==> src/rtl/riscv_pkg.sv <==
// Shared encodings for the multi-cycle RISC-V control path:
// opcodes, ALU function codes, FSM states and the instruction decoder.
package riscv_pkg;

    localparam logic [6:0] OP_R      = 7'b0110011;
    localparam logic [6:0] OP_I      = 7'b0010011;
    localparam logic [6:0] OP_LOAD   = 7'b0000011;
    localparam logic [6:0] OP_STORE  = 7'b0100011;
    localparam logic [6:0] OP_BRANCH = 7'b1100011;

    localparam logic [6:0] F7_ZERO = 7'b0000000;
    localparam logic [6:0] F7_ALT  = 7'b0100000;

    localparam logic [2:0] F3_ADD = 3'b000;
    localparam logic [2:0] F3_SLL = 3'b001;
    localparam logic [2:0] F3_LW  = 3'b010;
    localparam logic [2:0] F3_XOR = 3'b100;
    localparam logic [2:0] F3_SR  = 3'b101;
    localparam logic [2:0] F3_OR  = 3'b110;
    localparam logic [2:0] F3_AND = 3'b111;
    localparam logic [2:0] F3_BEQ = 3'b000;
    localparam logic [2:0] F3_BNE = 3'b001;

    typedef enum logic [2:0] {
        ALU_ADD = 3'b000,
        ALU_SUB = 3'b001,
        ALU_AND = 3'b010,
        ALU_OR  = 3'b011,
        ALU_XOR = 3'b100,
        ALU_SLL = 3'b101,
        ALU_SRL = 3'b110
    } alu_func_e;

    typedef enum logic [2:0] {
        S_FETCH,
        S_DECODE,
        S_EXEC,
        S_MEM,
        S_WB
    } state_e;

    typedef enum logic [1:0] {
        K_ALU,
        K_LOAD,
        K_STORE,
        K_BRANCH
    } kind_e;

    typedef struct packed {
        logic      legal;
        kind_e     kind;
        alu_func_e func;
        logic      b_sel;
    } dec_t;

    function automatic dec_t decode(input logic [31:0] ir);
        dec_t       d;
        logic [6:0] opc;
        logic [6:0] f7;
        logic [2:0] f3;
        logic       ok3;
        logic       shift;
        alu_func_e  base;

        opc   = ir[6:0];
        f7    = ir[31:25];
        f3    = ir[14:12];
        shift = (f3 == F3_SLL) || (f3 == F3_SR);
        ok3   = 1'b1;
        base  = ALU_ADD;
        unique case (f3)
            F3_ADD:  base = ALU_ADD;
            F3_SLL:  base = ALU_SLL;
            F3_XOR:  base = ALU_XOR;
            F3_SR:   base = ALU_SRL;
            F3_OR:   base = ALU_OR;
            F3_AND:  base = ALU_AND;
            default: ok3  = 1'b0;
        endcase

        d = '{legal: 1'b0, kind: K_ALU, func: ALU_ADD, b_sel: 1'b0};
        unique case (opc)
            OP_R: begin
                d.legal = ok3 && ((f7 == F7_ZERO) ||
                          ((f7 == F7_ALT) && (f3 == F3_ADD)));
                d.func  = (f7 == F7_ALT) ? ALU_SUB : base;
            end
            OP_I: begin
                // Shift-immediates with funct7 != 0 (SRAI etc.) are rejected
                d.legal = ok3 && (!shift || (f7 == F7_ZERO));
                d.func  = base;
                d.b_sel = 1'b1;
            end
            OP_LOAD: begin
                d.legal = (f3 == F3_LW);
                d.kind  = K_LOAD;
                d.b_sel = 1'b1;
            end
            OP_STORE: begin
                d.legal = (f3 == F3_LW);
                d.kind  = K_STORE;
                d.b_sel = 1'b1;
            end
            OP_BRANCH: begin
                d.legal = (f3 == F3_BEQ) || (f3 == F3_BNE);
                d.kind  = K_BRANCH;
                d.func  = ALU_SUB;
            end
            default: d.legal = 1'b0;
        endcase
        return d;
    endfunction

endpackage

==> src/rtl/imm_gen.sv <==
// Immediate generator: sign/zero-extends the immediate field of the
// instruction register according to its format.
module imm_gen
    import riscv_pkg::*;
(
    input  logic [31:0] ir,
    output logic [31:0] imm
);

    logic [2:0] f3;
    logic       shift;

    assign f3    = ir[14:12];
    assign shift = (f3 == F3_SLL) || (f3 == F3_SR);

    always_comb begin
        imm = '0;
        unique case (ir[6:0])
            OP_I: begin
                if (shift) imm = {27'd0, ir[24:20]};
                else       imm = {{20{ir[31]}}, ir[31:20]};
            end
            OP_LOAD:   imm = {{20{ir[31]}}, ir[31:20]};
            OP_STORE:  imm = {{20{ir[31]}}, ir[31:25], ir[11:7]};
            OP_BRANCH: imm = {{19{ir[31]}}, ir[31], ir[7],
                              ir[30:25], ir[11:8], 1'b0};
            default:   imm = '0;
        endcase
    end

endmodule

==> src/rtl/exec_ctrl_fsm.sv <==
// Multi-cycle control FSM for the non-pipelined core: fetch, decode,
// ALU sequencing, data memory access and register writeback.
module exec_ctrl_fsm
    import riscv_pkg::*;
#(
    parameter logic [31:0] RESET_PC = 32'h0000_0000,
    parameter int          XLEN     = 32
) (
    input  logic            clk,
    input  logic            rst_n,
    output logic            imem_req,
    output logic [XLEN-1:0] imem_addr,
    input  logic            imem_ack,
    input  logic [XLEN-1:0] imem_rdata,
    output logic            alu_en,
    output logic [6:0]      alu_opcode,
    output logic [2:0]      alu_func,
    output logic            alu_b_sel,
    output logic [XLEN-1:0] imm,
    input  logic [XLEN-1:0] alu_y,
    output logic [4:0]      rs1_addr,
    output logic [4:0]      rs2_addr,
    output logic [4:0]      rd_addr,
    output logic            rf_we,
    output logic            rf_wsel,
    output logic            dmem_req,
    output logic            dmem_we,
    output logic [XLEN-1:0] dmem_addr,
    input  logic            dmem_ack,
    output logic            illegal,
    output logic [XLEN-1:0] pc
);

    state_e          state;
    kind_e           kind_q;
    dec_t            dec;
    logic [XLEN-1:0] ir;
    logic [XLEN-1:0] res_q;
    logic [XLEN-1:0] imm_dec;
    logic [XLEN-1:0] pc_plus4;
    logic [XLEN-1:0] pc_branch;
    logic            br_take;

    imm_gen u_imm_gen (
        .ir  (ir),
        .imm (imm_dec)
    );

    assign dec       = decode(ir);
    assign rs1_addr  = ir[19:15];
    assign rs2_addr  = ir[24:20];
    assign rd_addr   = ir[11:7];
    assign imem_addr = pc;
    assign dmem_addr = res_q;
    assign pc_plus4  = pc + 32'd4;
    assign pc_branch = pc + imm;

    // funct3[0] separates BNE from BEQ
    assign br_take = ir[12] ? (alu_y != '0) : (alu_y == '0);

    always_ff @(posedge clk or negedge rst_n) begin
        if (!rst_n) begin
            state      <= S_FETCH;
            kind_q     <= K_ALU;
            pc         <= RESET_PC;
            ir         <= '0;
            res_q      <= '0;
            imem_req   <= 1'b0;
            alu_en     <= 1'b0;
            alu_opcode <= '0;
            alu_func   <= ALU_ADD;
            alu_b_sel  <= 1'b0;
            imm        <= '0;
            rf_we      <= 1'b0;
            rf_wsel    <= 1'b0;
            dmem_req   <= 1'b0;
            dmem_we    <= 1'b0;
            illegal    <= 1'b0;
        end else begin
            illegal <= 1'b0;
            unique case (state)
                S_FETCH: begin
                    imem_req <= 1'b1;
                    if (imem_req && imem_ack) begin
                        ir       <= imem_rdata;
                        imem_req <= 1'b0;
                        state    <= S_DECODE;
                    end
                end
                S_DECODE: begin
                    if (!dec.legal) begin
                        illegal  <= 1'b1;
                        pc       <= pc_plus4;
                        imem_req <= 1'b1;
                        state    <= S_FETCH;
                    end else begin
                        alu_opcode <= ir[6:0];
                        alu_func   <= dec.func;
                        alu_b_sel  <= dec.b_sel;
                        imm        <= imm_dec;
                        kind_q     <= dec.kind;
                        alu_en     <= 1'b1;
                        state      <= S_EXEC;
                    end
                end
                S_EXEC: begin
                    alu_en <= 1'b0;
                    res_q  <= alu_y;
                    unique case (kind_q)
                        K_ALU: begin
                            rf_we   <= (rd_addr != 5'd0);
                            rf_wsel <= 1'b0;
                            state   <= S_WB;
                        end
                        K_LOAD, K_STORE: begin
                            dmem_req <= 1'b1;
                            dmem_we  <= (kind_q == K_STORE);
                            state    <= S_MEM;
                        end
                        K_BRANCH: begin
                            pc       <= br_take ? pc_branch : pc_plus4;
                            imem_req <= 1'b1;
                            state    <= S_FETCH;
                        end
                    endcase
                end
                S_MEM: begin
                    if (dmem_ack) begin
                        dmem_req <= 1'b0;
                        dmem_we  <= 1'b0;
                        if (kind_q == K_LOAD) begin
                            rf_we   <= (rd_addr != 5'd0);
                            rf_wsel <= 1'b1;
                            state   <= S_WB;
                        end else begin
                            pc       <= pc_plus4;
                            imem_req <= 1'b1;
                            state    <= S_FETCH;
                        end
                    end
                end
                S_WB: begin
                    rf_we    <= 1'b0;
                    rf_wsel  <= 1'b0;
                    pc       <= pc_plus4;
                    imem_req <= 1'b1;
                    state    <= S_FETCH;
                end
                default: state <= S_FETCH;
            endcase
        end
    end

endmodule

==> config.mk <==
export PLATFORM = asap7
export DESIGN_NAME = exec_ctrl_fsm
export DESIGN_NICKNAME = d
export VERILOG_FILES = /design/src/rtl/riscv_pkg.sv /design/src/rtl/imm_gen.sv /design/src/rtl/exec_ctrl_fsm.sv
export SDC_FILE = /design/constraint.sdc
export NUM_CORES = 1
export LEC_CHECK = 0
export ABC_AREA = 1
export BUFFER_PORTS_ARGS = -buffer_cell BUFx2_ASAP7_75t_R
export CAP_MARGIN = 20
export CORE_MARGIN = 3
export CORE_UTILIZATION = 35
export CORNER = BC
export CTS_CLUSTER_DIAMETER = 5
export CTS_CLUSTER_SIZE = 25
export DETAILED_ROUTE_END_ITERATION = 7
export PLACE_DENSITY = 0.69
export SYNTH_ARGS = -nofsm -noshare
export SYNTH_HDL_FRONTEND = slang
export SYNTH_SLANG_ARGS = --single-unit
==> constraint.sdc <==
# times in ps, capacitances in fF
create_clock -name clk -period 245 [get_ports clk]
set_input_delay 73.5 -clock clk [delete_from_list [all_inputs] [get_ports clk]]
set_output_delay 73.5 -clock clk [all_outputs]
set_load 1 [all_outputs]
Yosys cells after proc, flatten, opt, wreduce, memory -nomap -nowiden. Index checks and enable logic that the tools add are counted.

Register bits: 151. Input port bits: 68. Logic and storage cells: 124.

Add/sub/neg operators: 2. Eq/ne operators: 28. Multiplexer cells: 45. Reduce and logical (&&, ||, !) cells: 33.

Operator list (number): 32-bit case mux with 4 select lines (2); 32-bit two-way mux (6); 32-bit by 3-bit adder with 32-bit output, second input constant (1); 32-bit adder (1); 32-bit zero test (1); 32-bit nonzero test (1); 7-bit by 6-bit == test with 1-bit output, second input constant (3); 1-bit two-way mux (20); 2-bit inequality test, second input constant (9); 3-bit case mux with 3 select lines (2); 3-bit == test, second input constant (5); 3-bit case mux with 5 select lines (1); 3-bit two-way mux (4); 3-bit case mux with 4 select lines (1); 5-bit AND reduction (2); 5-bit nonzero test (2); 3-bit by 2-bit == test with 1-bit output, second input constant (3); 2-bit AND reduction (4); 7-bit by 2-bit == test with 1-bit output, second input constant (1); 7-bit by 5-bit == test with 1-bit output, second input constant (1); 7-bit == test, second input constant (1); 7-bit zero test (1); 3-bit by 1-bit == test with 1-bit output, second input constant (2); 3-bit zero test (2); other kinds (20) (32).

Depth between registers and ports, before layout. Gate-level depths: netlist of run 1.

Word-level depth: 8. Mapped depth: 13. Mapped depth without buffers: 12.

Hierarchy. A second synthesis of run 1 with hierarchy kept.

Cell total of the unflattened synthesis: 1401. Area total of the unflattened synthesis: 167.816 um2.

By module, submodules not included: exec_ctrl_fsm (instances 1, cells an instance 1331, area each 161.386 um2, seq. area each 57.241 um2); imm_gen (instances 1, cells an instance 70, area each 6.430 um2, seq. area each 0.000 um2).

Worst setup path before layout of run 1. OpenSTA, ideal clock, no wires.

Path type: in2reg. From: input port alu_y[30]. To: register pc[11] (netlist: imem_addr[11]). Arrival time: 237.8 ps. Data required time: 229.9 ps. Path slack: -7.9 ps. Stages: 11. Path through: NOR2x1 > NAND3x1 > NOR2x1 > NAND2x1 > NOR2x1 > AND2x2 > NOR2x1 > BUFx2 > AO21x1 > OAI21x1 > AOI21x1.

Word-level cells in the longest chain between the ends: 5. Elaborated cells between the ends (all ways): 6.

RTL lines: start: declaration (line exec_ctrl_fsm.sv:20) `input logic [XLEN-1:0] alu_y,`; 32-bit zero test or 32-bit nonzero test (tied branches) (line exec_ctrl_fsm.sv:59) `assign br_take = ir[12] ? (alu_y != '0) : (alu_y == '0);`; 1-bit two-way mux * (line exec_ctrl_fsm.sv:59); 32-bit two-way mux * (line exec_ctrl_fsm.sv:121) `pc <= br_take ? pc_branch : pc_plus4;`; 32-bit two-way mux * (line exec_ctrl_fsm.sv:109) `unique case (kind_q)`; 32-bit case mux with 4 select lines * (line exec_ctrl_fsm.sv:81) `unique case (state)`; end signal: assignment (line exec_ctrl_fsm.sv:93) `pc <= pc_plus4;`; end signal: assignment (line exec_ctrl_fsm.sv:121); end signal: assignment (line exec_ctrl_fsm.sv:136) `pc <= pc_plus4;`; end: declaration (line exec_ctrl_fsm.sv:31) `output logic [XLEN-1:0] pc`.

Mark *: on every way between the ends. The rest lies on a longest branch, timed or not. The select of a mux whose other input is x is not followed. A chain may end at the register's enable or synchronous reset.

Worst setup path in the final report of run 1.
From: register imm[30]. To: register pc[31] (netlist: imem_addr[31]).

Word-level cells in the longest chain between the ends: 4.

RTL lines: start: declaration (line exec_ctrl_fsm.sv:19) `output logic [XLEN-1:0] imm,`; start signal: assignment (line exec_ctrl_fsm.sv:100) `imm <= imm_dec;`; 32-bit adder (line exec_ctrl_fsm.sv:56) `assign pc_branch = pc + imm;`; 32-bit two-way mux (line exec_ctrl_fsm.sv:121); 32-bit two-way mux (line exec_ctrl_fsm.sv:109); 32-bit case mux with 4 select lines (line exec_ctrl_fsm.sv:81).

No other way between the ends. The select of a mux whose other input is x is not followed.

==> results of run 1 <==
==> worst min path at each step <==
stage                               from                         to  slack, ps  cells past startpoint
4_1_cts                            rst_n   imem_addr[5]$_DFFE_PN0P_         12                      1
3_5_place_dp   alu_opcode[0]$_DFFE_PN0P_  alu_opcode[0]$_DFFE_PN0P_         38                      1
6_report                           rst_n   imem_addr[5]$_DFFE_PN0P_         12                      1
2_1_floorplan  alu_opcode[0]$_DFFE_PN0P_  alu_opcode[0]$_DFFE_PN0P_         36                      1
3_3_place_gp   alu_opcode[1]$_DFFE_PN0P_  alu_opcode[1]$_DFFE_PN0P_         38                      1
5_1_grt                            rst_n   imem_addr[5]$_DFFE_PN0P_         10                      1
==> metrics by stage <==
stage,hold slack [ps],worst slack (ps),cells,util,total power [mW]
2_1_floorplan,36.03,-2.902,1422,-,3.747
3_3_place_gp,37.60,-23.33,1820,0.4307,4.437
3_5_place_dp,38.21,-26.31,1820,0.4307,4.464
4_1_cts,12.45,-14.12,1885,0.4598,5.453
5_1_grt,9.735,-15.28,1899,0.4641,5.751
6_report,12.42,-8.268,1899,0.4641,5.524
==> cells in the final DEF (no fill, tap or decap), drive strengths merged <==
| cell | Yosys | routed |
|---|---|---|
| OR2 | 5 | 5 |
| AND3 | 59 | 59 |
| OR4 | 3 | 3 |
| OAI22 | 1 | 1 |
| CKINVDC | 0 | 3 |
| AOI22 | 4 | 4 |
| AO32 | 5 | 5 |
| NOR3 | 3 | 3 |
| TIEHI | 1 | 132 |
| OA211 | 1 | 1 |
| AOI211 | 1 | 1 |
| DFFASRHQN | 132 | 132 |
| FA | 1 | 1 |
| XNOR2 | 22 | 22 |
| OA21 | 44 | 44 |
| NAND3 | 13 | 13 |
| BUF | 118 | 429 |
| NOR2 | 177 | 177 |
| AO21 | 104 | 104 |
| XOR2 | 58 | 58 |
| AND2 | 40 | 40 |
| AND4 | 8 | 8 |
| NAND2 | 137 | 137 |
| OR3 | 1 | 1 |
| OR5 | 2 | 2 |
| AOI21 | 58 | 58 |
| OAI21 | 88 | 88 |
| INV | 205 | 216 |
==> kinds of logic after synthesis <==
family,after synthesis,share of synthesized area
AO/OA/AOI/OAI,306,0.2089
XOR/XNOR,80,0.08318
AND/OR/NAND/NOR,448,0.2650
other,1,0.0002836
buffers and inverters,323,0.1169
flip-flops,132,0.3244
adder cells (fa/ha/maj),1,0.001323
==> what timing repair did <==
action / in CTS / in global routing
setup buffers: 30 / 14
cloned: 6 / 2
pin swaps: 26 / 6
endpoints found under the setup margin: 80 / 81
endpoints found under the hold margin: 0 / 0
resized for setup: 103 / 30
==> area by class of cell <==
class | instances | area, um2 | share of cell area
Inverter | 205 | 9.375 | 0.04698
Tap cell | 152 | 4.432 | 0.02221
Tie cell | 132 | 5.774 | 0.02893
Timing Repair Buffer | 411 | 36.39 | 0.1824
Sequential cell | 132 | 50.04 | 0.2508
Multi-Input combinational cell | 835 | 87.84 | 0.4402
Clock inverter | 14 | 2.085 | 0.01045
Clock buffer | 18 | 3.601 | 0.01805
==> worst reg2reg max path, stage delays in order, from the launching register on <==
cell and delay [ps]:
DFFASRHQNx1 47, BUFx3 24, BUFx12f 17, XOR2x2 38, AND2x4 20, NAND2x2 10, OR2x2 20, NOR2x1 13
BUFx3 16, OAI21x1 8, AOI21x1 10, OAI21x1 8, OAI21x1 9
==> metal layers <==
| layer | global-route usage | up-vias | share of wire |
|---|---|---|---|
| M4 | 0.05036 | 108 | 0.16 |
| M1 | - | 4738 | - |
| M7 | 0 | - | 0 |
| M3 | 0.1375 | 715 | 0.46 |
| M5 | 0.01842 | 0 | 0.036 |
| M6 | 0 | 0 | 0 |
| M2 | 0.1403 | 6611 | 0.34 |
==> power by group through the flow <==
| stage | Combinational [mW] | Clock [mW] | Sequential [mW] |
|---|---|---|---|
| after floorplan | 2.36 | 0 | 1.39 |
| after global placement | 3.04 | 0 | 1.40 |
| after detailed placement | 3.06 | 0 | 1.40 |
| after CTS | 3.20 | 0.881 | 1.37 |
| after global routing | 3.45 | 0.911 | 1.39 |
| final | 3.28 | 0.872 | 1.37 |
==> registers in the layout, indices dropped and copies added, names as in the netlist <==
signal      flops
ir             32
state           3
rf_wsel         1
dmem_addr      32
rf_we           1
alu_b_sel       1
imm            13
alu_en          1
illegal         1
imem_req        1
alu_opcode      7
dmem_we         1
imem_addr      32
dmem_req        1
alu_func        3
kind_q          2
==> results.yml, run 1 <==
outcome:
  outcome: "complete, but fails checks"
  violations: "setup timing"
worst_setup_path:
  crit_family: "simple AND/OR/NAND/NOR gates"
  worstPathArrival_ps: 305
  slowest_delay_ps: 47
  r2r_start: "imm[30]$_DFFE_PN0P_"
  cp.depth: 12
  path_cells: "BUFx3 -> BUFx12f -> XOR2x2 -> AND2x4 -> NAND2x2 -> OR2x2 -> NOR2x1 -> BUFx3 -> OAI21x1 -> AOI21x1 -> OAI21x1 -> OAI21x1"
  crit_path_start_kind: "flop"
  worstReg2RegEnd: "imem_addr[31]$_DFFE_PN0P_"
  cp-end-kind: "flop"
  cp_num_buf_inv: 3
  critical_path_class: "flop to flop"
  rrSetupSlack_ps: -8
  crit_required_ps: 297
  worst_path_most_repeated_cell: "OAI21x1"
  slowest_stage: "DFFASRHQNx1"
  worst-path-max-fanout: 10
  cp-endpoint: "imem_addr[31]$_DFFE_PN0P_"
  reg2reg_depth: 12
  startpoint: "imm[30]$_DFFE_PN0P_"
global_routing:
  grt_max_degree: 37
  grt_pass1_wl_mm: 6.517
  grt_pass1_vias: 11500
  grtUsageTotal: 0.07068
  overflow: 0
clocking:
  cts_root_buffer: "BUFx4"
  ctsHtreeMaxLevel: 4
  path_clk_slew_ps: 13
  cts_tree: "built"
  clockBufferDepth: 2
  cts_sinks: 132
  clock_latency_ps: 67
  cts_hold_buf: 0
  cts-buffers-inserted: 17
synth:
  syn_inst: 1291
  yosys_warnings: 1
  synth_top_area_share: 0.3244
  synth.most_common_cell: "INVx1"
  ys_types: 34
  syn_area_per_cell_um2: 0.1195
  synth_top_area_cell: "DFFASRHQNx1"
  syn-cell-area_um2: 154.2
  async_flop_share: 1.000
  ys.flop_type: "DFFASRHQNx1"
  seq_area_frac_synth: 0.3244
  synth_seq_cells: 132
  synth_area_leaders: "DFFASRHQNx1 32%, NOR2x1 9.9%, NAND2x1 7.7%"
  ys_top_cells_by_count: "201 x INVx1, 175 x NOR2x1, 135 x NAND2x1"
pwr:
  switching_share: 0.4251
  p_leak_nw: 126.2
  internal_power_mw: 3.176
  p_per_area_nw_per_um2: 27690
  peakVddDrop_uv: 8235
  power_switching_mw: 2.349
  p_seq_frac: 0.248
  pwr-share-clk: 0.158
  pwr-share-comb: 0.595
sta:
  setup_viol: 33
  hold_viol: 0
  fin_crit_sh: 1.034
  setup_slack_ps: -8.268
  finalClockSkew_ps: 6.790
  fmax_mhz: 3948
  rsz0062_at_grt: "true"
  finalWorstPathRequiredPeriod_ps: 253.3
  fin_tns_setup_ps: -97.41
  slew_headroom: 0.7278
  slew_violations: 0
  tightest_slew_ps: 87.10
layout:
  area_growth_pct: 29.37
  nNetsFinal: 1803
  antenna_cells: 0
  final_cell_area_um2: 199.5
  n_fill_cell: 2122
  drive_above_1_share: 0.3807
route:
  drt_first_pass_iters: 4
  avgViaCountPerCell: 6.410
  wirelength_m2_mm: 1.497
  drc: 0
  wl_m3_mm: 2.012
  wire_per_inst_um: 2.286
  vias: 12170
  postRouteAntennaNets: 0
  routed_wl_mm: 4.341
  wl_m4_um: 674
  drt-initial-drc-count: 203
die:
  initial_core_util: 0.3588
  ios: 229
  die_h_um: 26.99
  die-area_um2: 728.6
  core_area_um2: 429.9
  die_w_um: 26.99
  rows: 76
place:
  io_buffers: 228
  place.gp.congestion: 0.5740
  detailed_place.area_um2: 185.2
  dp_hpwl_mm: 3.545
run:
  max_cap_viol_count: 0
worst_hold_path:
  hold_path_class: "input pin to async pin"
(Power assumes the default switching activity.)
==> inputs of run 2 (changes only) <==
--- a/config.mk
+++ b/config.mk
@@ -8,6 +8,7 @@
 export ABC_AREA = 1
 export BUFFER_PORTS_ARGS = -buffer_cell BUFx2_ASAP7_75t_R
 export CAP_MARGIN = 20
+export CORE_ASPECT_RATIO = 1.1
 export CORE_MARGIN = 3
 export CORE_UTILIZATION = 35
 export CORNER = BC
==> results.yml, run 2 (synthesis gave the netlist of run 1 again) <==
sta:
  hold_viol: 0
  fmax_mhz: 3835
  setup_slack_ps: -15.76
  fin_tns_setup_ps: -320.1
  tightest_slew_ps: 101.7
  rsz0062_at_grt: "true"
  slew_headroom: 0.6823
  finalWorstPathRequiredPeriod_ps: 260.8
  fin_crit_sh: 1.064
  setup_viol: 43
  finalClockSkew_ps: 14.76
  slew_violations: 0
  fin_hold_ws_ps: 19.74
clocking:
  path_clk_slew_ps: 12
  clockBufferDepth: 2
  cts-buffers-inserted: 17
  cts_sinks: 132
  ctsHtreeMaxLevel: 4
  clock_latency_ps: 68
  cts_tree: "built"
  cts_root_buffer: "BUFx8"
layout:
  area_growth_pct: 30.94
  fin_util: 0.4680
  layout_commonest_cell: "BUFx2"
  final_cells: 1904
  most-common-layout-cells: "206 x BUFx2, 195 x INVx1, 164 x BUFx3"
  drive_above_1_share: 0.3842
  antenna_cells: 0
  nNetsFinal: 1801
worst_setup_path:
  reg2reg_depth: 12
  crit_required_ps: 287
  slowest_stage: "DFFASRHQNx1"
  crit_path_start_kind: "flop"
  worst_path_most_repeated_cell: "BUFx6f"
  slowest_delay_ps: 42
  worst-path-max-fanout: 6
  cp-end-kind: "flop"
  worstReg2RegEnd: "imem_addr[30]$_DFFE_PN0P_"
  rrSetupSlack_ps: -16
  path_cells: "BUFx6f -> BUFx6f -> BUFx6f -> XOR2x2 -> NAND2x2 -> NOR2x1 -> AND4x1 -> OAI21x1 -> NAND2x1 -> AND2x2 -> NOR2x1 -> OAI21x1"
  worstPathArrival_ps: 302
  r2r_start: "imm[30]$_DFFE_PN0P_"
  cp-endpoint: "imem_addr[30]$_DFFE_PN0P_"
  critical_path_class: "flop to flop"
  startpoint: "imm[30]$_DFFE_PN0P_"
global_routing:
  grt_pass1_vias: 11280
  grt_pass1_wl_mm: 6.273
  grtUsageTotal: 0.06845
  grt_max_degree: 37
  overflow: 0
place:
  io_buffers: 228
  place_inst: 1821
  dp_hpwl_mm: 3.508
  place.gp.congestion: 0.5633
run:
  max_cap_viol_count: 0
die:
  core_area_um2: 431.6
  die_w_um: 26.02
  die-area_um2: 728.9
  rows: 80
  ios: 229
  die_h_um: 28.02
  initial_core_util: 0.3574
outcome:
  outcome: "complete, but fails checks"
  violations: "setup timing"
pwr:
  pwr-share-comb: 0.573
  pwr-share-clk: 0.192
  switching_share: 0.4097
  p_leak_nw: 128.2
  power_switching_mw: 2.406
  internal_power_mw: 3.466
  peakVddDrop_uv: 10370
  p_per_area_nw_per_um2: 29070
  p_seq_frac: 0.235
  total_power_mw: 5.872
route:
  drt-initial-drc-count: 212
  drc: 0
  vias: 12120
  routed_wl_mm: 4.257
  postRouteAntennaNets: 0
  wire_per_inst_um: 2.236
  drt_first_pass_iters: 5
  avgViaCountPerCell: 6.368
worst_hold_path:
  hold_path_class: "input pin to flop"
[run 2: how the worst min path moves through the flow]
stage,startpoint,depth (start not counted),slack (ps),endpoint
CTS,imem_rdata[2],2,18,ir[2]$_DFFE_PN0P_
global route,imem_rdata[1],2,17,ir[1]$_DFFE_PN0P_
global placement,alu_opcode[1]$_DFFE_PN0P_,1,38,alu_opcode[1]$_DFFE_PN0P_
detailed placement,alu_opcode[1]$_DFFE_PN0P_,1,37,alu_opcode[1]$_DFFE_PN0P_
floorplan,alu_opcode[0]$_DFFE_PN0P_,1,36,alu_opcode[0]$_DFFE_PN0P_
finish,imem_rdata[0],2,20,ir[0]$_DFFE_PN0P_
[run 2: layout make-up]
type                       count  area (um2)
fill                        2146       229.6
multi-input combinational    835       88.97
sequential                   132       50.04
timing repair buffer         409       35.94
inverter                     205       9.142
tie                          132       5.774
clock buffer                  19       5.657
tap                          160       4.666
clock inverter                12       1.779
[run 2: what timing repair did]
action	4_1_cts	5_1_grt
resized for setup	62	45
setup buffers	26	21
hold buffers	0	0
cloned	2	3
setup endpoints to repair	65	71
pin swaps	27	25
[run 2: per-layer routing]
metal | global-route usage | routed length, um
M2 | 0.1269 | 1342
M3 | 0.1402 | 2107
M4 | 0.04336 | 598
M5 | 0.02406 | 208
M6 | 0 | 0
M7 | 0 | 0
[run 2: critical path, delay by kind of cell (launching register included)]
kind / cells / cell delay (ps)
AOI/OAI and AO/OA: 2 / 20
DFF: 1 / 42
and+or+nand+nor: 6 / 89
xor gates and xnor gates: 1 / 31
buffers and inverters: 3 / 48
[run 2: power by group through the flow]
stage / registers [mW] / logic, mW / clock network (mW)
2_1_floorplan: 1.39 / 2.36 / 0
6_report: 1.38 / 3.37 / 1.13
4_1_cts: 1.39 / 3.21 / 1.14
3_5_place_dp: 1.41 / 3.03 / 0
3_3_place_gp: 1.41 / 3.01 / 0
5_1_grt: 1.40 / 3.53 / 1.17
[run 2: stage by stage]
step	instance area, um2	setup WS (ps)
floorplan	160.5	-2.902
global placement	185.2	-23.30
detailed placement	185.2	-24.92
CTS	197.6	-11.25
global route	202.0	-21.20
finish	202.0	-15.76
==> inputs of run 3 (changes only) <==
--- a/config.mk
+++ b/config.mk
@@ -5,7 +5,6 @@
 export SDC_FILE = /design/constraint.sdc
 export NUM_CORES = 1
 export LEC_CHECK = 0
-export ABC_AREA = 1
 export BUFFER_PORTS_ARGS = -buffer_cell BUFx2_ASAP7_75t_R
 export CAP_MARGIN = 20
 export CORE_ASPECT_RATIO = 1.1
@@ -15,7 +14,7 @@
 export CTS_CLUSTER_DIAMETER = 5
 export CTS_CLUSTER_SIZE = 25
 export DETAILED_ROUTE_END_ITERATION = 7
-export PLACE_DENSITY = 0.69
+export PLACE_DENSITY = 0.68
 export SYNTH_ARGS = -nofsm -noshare
 export SYNTH_HDL_FRONTEND = slang
 export SYNTH_SLANG_ARGS = --single-unit
==> constraint.sdc (replaced) <==
# times in ps, capacitances in fF
create_clock -name clk -period 295 [get_ports clk]
set_input_delay 88.5 -clock clk [delete_from_list [all_inputs] [get_ports clk]]
set_output_delay 88.5 -clock clk [all_outputs]
set_load 1 [all_outputs]
==> results.yml, run 3 <==
worst_setup_path:
  worstPathArrival_ps: 350
  reg2reg_depth: 9
  cp-end-kind: "flop"
  crit_required_ps: 343
  rrSetupSlack_ps: -7
  crit_path_start_kind: "flop"
  worstReg2RegEnd: "imem_addr[31]$_DFFE_PN0P_"
  worst-path-max-fanout: 3
  r2r_start: "imem_addr[2]$_DFFE_PN0P_"
  critical_path_class: "flop to flop"
synth:
  syn-cell-area_um2: 130.7
  synth_top_area_share: 0.3829
  synth_top_area_cell: "DFFASRHQNx1"
  seq_area_frac_synth: 0.3829
  ys_top_cells_by_count: "136 x INVx1, 132 x DFFASRHQNx1, 130 x BUFx2"
  syn_inst: 1015
  synth.most_common_cell: "INVx1"
  synth_seq_cells: 132
  synth_area_leaders: "DFFASRHQNx1 38%, AO21x1 8.1%, BUFx2 7.3%"
  async_flop_share: 1.000
  ys_types: 43
  syn_area_per_cell_um2: 0.1288
  ys.flop_type: "DFFASRHQNx1"
  yosys_warnings: 1
clocking:
  clockBufferDepth: 2
  cts_hold_buf: 0
  cts-buffers-inserted: 17
  path_clk_slew_ps: 13
  cts_tree: "built"
  clock_latency_ps: 68
  cts_sinks: 132
  cts_root_buffer: "BUFx4"
  ctsHtreeMaxLevel: 4
global_routing:
  grt_pass1_vias: 9735
  grt_pass1_wl_mm: 5.627
  grt_max_degree: 60
  overflow: 0
  grtUsageTotal: 0.06907
sta:
  hold_viol: 0
  setup_slack_ps: -7.049
  setup_viol: 6
  finalWorstPathRequiredPeriod_ps: 302.0
  finalClockSkew_ps: 10.52
  slew_headroom: 0.5887
  slew_violations: 0
  fin_crit_sh: 1.024
  fmax_mhz: 3311
  tightest_slew_ps: 131.6
  rsz0062_at_grt: "true"
route:
  drt_first_pass_iters: 4
  drc: 0
  wl_m4_um: 590
  wire_per_inst_um: 2.475
  drt-initial-drc-count: 224
  avgViaCountPerCell: 6.873
  wirelength_m2_mm: 1.222
  vias: 10430
  routed_wl_mm: 3.755
  wl_m3_mm: 1.779
  postRouteAntennaNets: 0
place:
  place_inst: 1477
  detailed_place.area_um2: 156.2
  dp_hpwl_mm: 3.044
  io_buffers: 228
  place.gp.congestion: 0.5825
die:
  die_w_um: 24.42
  ios: 229
  initial_core_util: 0.3563
  rows: 74
  die-area_um2: 641.5
  core_area_um2: 366.8
  die_h_um: 26.27
layout:
  nNetsFinal: 1425
  n_fill_cell: 1904
  layout_commonest_cell: "BUFx2"
  area_growth_pct: 25.16
  seqCellArea_um2: 50.04
  final_cell_area_um2: 163.6
  antenna_cells: 0
  multi_input_area_um2: 65.20
  fin_util: 0.4459
  drive_above_1_share: 0.4215
  final_cells: 1517
  most-common-layout-cells: "227 x BUFx2, 134 x INVx1, 132 x DFFASRHQNx1, 132 x TIEHIx1, 121 x AO21x1"
pwr:
  p_per_area_nw_per_um2: 21800
  peakVddDrop_uv: 7006
  p_leak_nw: 96.35
run:
  max_cap_viol_count: 0
worst_hold_path:
  hold_path_class: "input pin to async pin"
outcome:
  violations: "setup timing"
  outcome: "complete, but fails checks"
[run 3: layer usage]
| metal | vias to the layer above | track usage | part of all wire |
|---|---|---|---|
| M1 | 3887 | - | - |
| M2 | 5655 | 0.1363 | 0.33 |
| M3 | 737 | 0.1378 | 0.47 |
| M4 | 148 | 0.04293 | 0.16 |
| M5 | 0 | 0.02088 | 0.043 |
| M6 | 0 | 0 | 0 |
| M7 | - | 0 | 0 |
[run 3: worst max-delay path, cell delays in order, from the launching register on]
cell	delay, ps
DFFASRHQNx1	43
OR5x1	38
OR4x2	37
OR5x1	38
OR5x1	38
INVx1	12
AND4x1	26
AND2x2	17
AO32x1	21
XNOR2x1	16
[run 3: logic make-up (layout without fill, tap and decap cells)]
family | Yosys count | in the layout | synth area share
xor+xnor | 58 | 58 | 0.07140
buf+inv | 269 | 492 | 0.1207
fa+ha+maj | 11 | 11 | 0.01160
compound gates | 249 | 249 | 0.2056
other cells | 1 | 132 | 0.0003347
flops | 132 | 132 | 0.3829
simple gates | 295 | 295 | 0.2075
[run 3: timing repair]
item / 4_1_cts / 5_1_grt
endpoints found under the setup margin: 26 / 10
setup buffers: 4 / 4
pin swaps: 4 / 14
cloned: 0 / 0
resized for setup: 1 / 0
[run 3: worst max path at each step]
stage | startpoint | end | slack, ps
after floorplan | imem_addr[4]$_DFFE_PN0P_ | imem_addr[31]$_DFFE_PN0P_ | -34
after global placement | alu_y[29] | imem_addr[29]$_DFFE_PN0P_ | -45
after detailed placement | alu_y[29] | imem_addr[13]$_DFFE_PN0P_ | -47
after CTS | imem_addr[2]$_DFFE_PN0P_ | imem_addr[31]$_DFFE_PN0P_ | -6
after global routing | imem_addr[2]$_DFFE_PN0P_ | imem_addr[31]$_DFFE_PN0P_ | -13
final | imem_addr[2]$_DFFE_PN0P_ | imem_addr[31]$_DFFE_PN0P_ | -7
[run 3: where the power goes]
part	switching, mW	total (mW)	internal (mW)
Clock	0.346	0.711	0.366
Sequential	0.182	1.08	0.896
Combinational	0.895	1.78	0.882
[run 3: final cells by class]
class / instances / area share
clock buffers: 17 / 0.02059
clock inverters: 15 / 0.02006
inverters: 136 / 0.03655
multi-input cells: 613 / 0.3986
flip-flops and latches: 132 / 0.3059
well taps: 148 / 0.02638
tie cells: 132 / 0.03530
repair buffers: 324 / 0.1566
[run 3: metrics by stage]
stage	total power [mW]	hold slack [ps]	worst slack, ps	TNS [ps]
finish	3.567	13.78	-7.049	-18.68
floorplan	2.409	36.87	-34.35	-204.5
global route	3.708	10.82	-13.30	-69.81
global placement	2.862	38.15	-44.74	-1106
detailed placement	2.874	38.43	-47.28	-1169
CTS	3.587	15.17	-5.926	-11.16
